`src/rtl/note_hit_judge.sv`:
```
// note_hit_judge: accepts one 4-lane drum note, then judges the player's pad strikes
// inside a WINDOW-cycle timing window. Produces 1-cycle hit/miss pulses and keeps a
// saturating score and a saturating combo count.
module note_hit_judge #(
    parameter int WINDOW  = 16,  // cycles a note stays open for strikes (>=1)
    parameter int POINTS  = 10,  // score added per hit
    parameter int SCORE_W = 16   // width of score register
) (
    input  logic               clk,
    input  logic               rst_n,
    input  logic               note_valid,
    input  logic [3:0]         note,
    input  logic [3:0]         pads,
    output logic               hit,
    output logic               miss,
    output logic               note_drop,
    output logic               busy,
    output logic [SCORE_W-1:0] score,
    output logic [7:0]         combo
);

    localparam int CNT_W = (WINDOW > 1) ? $clog2(WINDOW) : 1;

    typedef enum logic [1:0] {
        IDLE,
        WAIT,
        RESULT
    } state_t;

    state_t             state;
    logic [3:0]         target;
    logic [3:0]         collected;
    logic [3:0]         pads_q;
    logic [CNT_W-1:0]   cnt;

    logic [3:0]         strike;
    logic               wrong;
    logic               done;
    logic [SCORE_W:0]   score_sum;

    // A strike is a rising pad level; a pad already high at acceptance never counts.
    assign strike    = pads & ~pads_q;
    assign wrong     = |(strike & ~target);
    assign done      = ((collected | strike) & target) == target;
    // One extra bit catches the carry so the score can clamp instead of wrapping.
    assign score_sum = {1'b0, score} + (SCORE_W + 1)'(POINTS);
    assign busy      = (state != IDLE);

    // Judge FSM with registered result pulses, score and combo bookkeeping.
    always_ff @(posedge clk) begin
        if (!rst_n) begin
            state     <= IDLE;
            hit       <= 1'b0;
            miss      <= 1'b0;
            note_drop <= 1'b0;
            score     <= '0;
            combo     <= 8'd0;
            target    <= 4'h0;
            collected <= 4'h0;
            cnt       <= '0;
            pads_q    <= 4'hF;
        end else begin
            // NOTE: non-blocking assignments keep every register reading pre-edge values,
            // so pads_q here and the strike decode above never race each other.
            pads_q    <= pads;
            hit       <= 1'b0;
            miss      <= 1'b0;
            note_drop <= note_valid && (state != IDLE);

            case (state)
                IDLE: begin
                    if (note_valid && (note != 4'h0)) begin
                        target    <= note;
                        collected <= 4'h0;
                        cnt       <= CNT_W'(WINDOW - 1);
                        state     <= WAIT;
                    end
                end

                WAIT: begin
                    collected <= collected | (strike & target);
                    if (wrong) begin
                        miss  <= 1'b1;
                        combo <= 8'd0;
                        state <= RESULT;
                    end else if (done) begin
                        hit   <= 1'b1;
                        score <= score_sum[SCORE_W] ? {SCORE_W{1'b1}} : score_sum[SCORE_W-1:0];
                        combo <= (combo == 8'hFF) ? combo : combo + 8'd1;
                        state <= RESULT;
                    end else if (cnt == '0) begin
                        miss  <= 1'b1;
                        combo <= 8'd0;
                        state <= RESULT;
                    end else begin
                        cnt <= cnt - 1'b1;
                    end
                end

                RESULT: begin
                    state <= IDLE;
                end

                default: begin
                    state <= IDLE;
                end
            endcase
        end
    end

endmodule

```
`config.mk`:
```
export PLATFORM = ihp-sg13g2
export DESIGN_NAME = note_hit_judge
export DESIGN_NICKNAME = d
export VERILOG_FILES = /design/src/rtl/note_hit_judge.sv
export SDC_FILE = /design/constraint.sdc
export NUM_CORES = 1
export LEC_CHECK = 0
export BUFFER_PORTS_ARGS = -buffer_cell sg13g2_buf_2
export CAP_MARGIN = 20
export CORE_AREA = 22 22 125 128
export CTS_BUF_LIST = sg13g2_buf_8
export CTS_CLUSTER_DIAMETER = 80
export DETAILED_ROUTE_END_ITERATION = 8
export DIE_AREA = 0 0 147 150
export PLACE_DENSITY_LB_ADDON = 0.15
export SYNTH_ARGS = -nofsm -noshare
export SYNTH_HDL_FRONTEND = slang
export SYNTH_SLANG_ARGS = --single-unit
export TNS_END_PERCENT = 100
```
`constraint.sdc`:
```
create_clock -name clk -period 1.4 [get_ports clk]
set_input_delay 0.35 -clock clk [delete_from_list [all_inputs] [get_ports clk]]
set_output_delay 0.35 -clock clk [all_outputs]
set_load 0.03 [all_outputs]
```
==> summary.md <==
| Metric | Value |
|---|---|
| CTS clock-pin slew for the worst setup and hold paths | 30 ps |
| Top post-synthesis cells by count | sg13g2_dfrbpq_1, sg13g2_a21oi_1, sg13g2_nor2_1, sg13g2_nor3_1, sg13g2_o21ai_1 |
| Worst setup skew after layout | 2.14 ps |
| Most used DFF post-synth | sg13g2_dfrbpq_1 |
| Antenna diode count | 0 |
| Synthesized instance count | 256 |
| R2R cell count | 6 |
| Hold Buf Count CTS | 0 |
| Number of buffer cells added on primary ports | 38 |
| Count of antenna-violating nets left after detailed routing | 0 |
| Fmax achieved | 766 MHz |
| Relative slew margins | 92.8% |
| Clock tree buffer depth | 2 |
| DPL Wire Length | 5.99 mm |
| Sink Count | 45 |
| Resized cells post-CTS | 0 |
| Sum of routed wire segments on Metal2 | 4.27 mm |
| Deepest level of the CTS H-tree | 3 |
| Layout-stage area growth over the synthesis result | 24.8% |
| Worst setup path class | primary input to flip-flop |
| Leakage power of the design | 340 nW |
| Floorplan die area | 22100 um^2 |
| Outcome | complete, no violations |
| Avg Vias per Cell | 5.28 |
| Post-detailed-route DRC marker count | 0 |
| Count of cell types in the netlist | 33 |
| Setup slack at placement | -71.7 ps |
| Maximum number of pins on one net before global-route repair | 9 |
| Count of vias placed by the detailed router | 1955 |
| Final worst path period share | 93.3% |
| Cell types with the largest area share after synthesis | sg13g2_dfrbpq_1, sg13g2_a21oi_1, sg13g2_nor3_1, sg13g2_nor2_1, sg13g2_a21o_1 |
| # nets final | 380 |
| Drt total wl | 7.56 mm |
| Final total power | 2.86 mW |
| Crit end category | flip-flop |
| Slew Limit Fails | 0 |
| Register-to-register setup slack | 140 ps |
| VDD IR max | 0.0108 V |
| IO Count | 39 |
| Synth warn | 1 |
| Worst hold path class | flip-flop to flip-flop |
| Die width | 147 um |
| Clock Latency Late Sink | 170 ps |
| Startpoint type of the worst setup path | primary input |
| Actual transition at the worst max-transition pin | 180 ps |
| First-pass GRT wire length | 12.0 mm |
| Summed instance area of the synthesized netlist | 4290 um^2 |
| Length of the first detailed-routing pass in iterations | 4 |
| Initial antenna violation count | 0 |
| Synthesized area per cell | 16.8 um^2 |
| Clock tree from TritonCTS | built |
| Unrepaired setup endpoints after global routing | false |
| Most common cell in the netlist | sg13g2_dfrbpq_1 |
| Pins over their fanout limit | 0 |
| Routability cong. | 0.519 |
| Leftover overflow at the end of global routing | 0 |
| Placeable Area | 10500 um^2 |
| Min-Delay Path Depth | 2 |
| Max-Cap Viols | 0 |
| Library cell used as clock root buffer | sg13g2_buf_8 |
| DR WL Metal4 | 34 um |
| Min Tclk post-route | 1310 ps |
| Taps Inserted | 0 |
| FF+latch count, synth | 45 |
| Die outline height | 150 um |
| Proportion of layout cells with a drive suffix above 1 | 16.2% |
| Effective utilization at floorplan | 40.9% |
| Number of design-rule violations left by the first detailed-router iteration | 85 |
| Top routing layer used | Metal4 |
| Number of buffers inserted during clock tree synthesis | 9 |
| Amount of wire on Metal3 after detailed routing | 3.26 mm |
| Post-synthesis sequential area ratio | 51.4% |
| Per-cell routed wire length | 20.4 um |
| Synth area leader | sg13g2_dfrbpq_1 |
| Hold Fails Final Rpt | 0 |
| Final setup viols | 0 |
| Vias in the first global route | 1986 |
| Worst Path Required | 1460 ps |
| Critical-path maximum fanout | 8 |
| Power per Cell Area | 534 nW/um^2 |
| Postcts setup bufs | 0 |
| Data arrival time at the worst-slack endpoint | 1360 ps |
| Fraction of synthesized cell area taken by the top area cell type | 51.4% |
| Least setup slack across all paths after layout | 93.8 ps |
| Overall track demand over capacity in global routing | 4.95% |
| Standard-cell row count | 27 |
[worst paths after layout]
kind                                            start               endpoint
worst max-delay path                          pads[1]  score[9]$_SDFFE_PN0P_
worst min-delay path            score[0]$_SDFFE_PN0P_  score[0]$_SDFFE_PN0P_
worst max register to register   pads_q[2]$_SDFF_PN1_  score[9]$_SDFFE_PN0P_
worst min register to register  score[0]$_SDFFE_PN0P_  score[0]$_SDFFE_PN0P_
[report_power, final]
part | switching (mW) | internal (mW) | total (mW)
Sequential | 0.0190 | 1.78 | 1.80
Clock | 0.323 | 0.478 | 0.802
Combinational | 0.150 | 0.104 | 0.254
[state kept, by name (all words and copies together), names as in the netlist]
| signal | flops |
|---|---|
| combo | 8 |
| miss | 1 |
| hit | 1 |
| note_drop | 1 |
| cnt | 4 |
| target | 4 |
| score | 16 |
| collected | 4 |
| pads_q | 4 |
| state | 2 |
[logic make-up after synthesis]
| kind of cell | after synthesis | share of synthesized area, % |
|---|---|---|
| AND/OR/NAND/NOR | 121 | 26.5 |
| flip-flops | 45 | 51.4 |
| other | 1 | 0.169 |
| multiplexers | 4 | 1.69 |
| buffers and inverters | 20 | 3.51 |
| AO/OA/AOI/OAI | 54 | 13.0 |
| XOR/XNOR | 11 | 3.72 |
[critical path, cell delays in order]
cell,delay (ps)
sg13g2_buf_2,60
sg13g2_nor2b_1,80
sg13g2_a22oi_1,130
sg13g2_and4_1,300
sg13g2_and4_1,210
sg13g2_xor2_1,110
sg13g2_a21o_1,110
[metrics by stage]
step                std cells  area (um^2)  TNS (ps)  util [%]  hold slack [ps]
finish                    370         5350         0      51.1              285
global placement          358         5120      -825      48.9              278
detailed placement        358         5120      -689      48.9              283
CTS                       370         5350         0      51.1              290
global route              370         5350         0      51.1              309
floorplan                 300         4610         0         -              262
[cell usage in the layout (no fill, tap or decap), types with 12 or more instances in the layout]
master	Yosys	final
sg13g2_a21oi_1	21	21
sg13g2_o21ai_1	14	14
sg13g2_nor2b_1	12	12
sg13g2_nand2b_1	12	12
sg13g2_inv_1	11	14
sg13g2_buf_1	6	23
sg13g2_tiehi	1	45
sg13g2_a21o_1	12	12
sg13g2_dfrbpq_1	45	45
sg13g2_buf_2	1	40
sg13g2_nand2_1	13	13
sg13g2_nor2_1	21	21
sg13g2_nor3_1	17	17
[area by class of cell]
type / count / area [um^2]
clock buffer: 9 / 212
clock inverter: 3 / 16.3
fill: 631 / 5130
inverter: 11 / 59.9
multi-input combinational: 190 / 1930
sequential: 45 / 2200
tie: 45 / 327
timing repair buffer: 67 / 606
[metal layers]
layer   vias up  track usage [%]
Metal1     1110                -
Metal2      831             13.1
Metal3       14             7.47
Metal4        0                0
Metal5        -                0
Note: power is estimated with default switching activity, not from simulation.
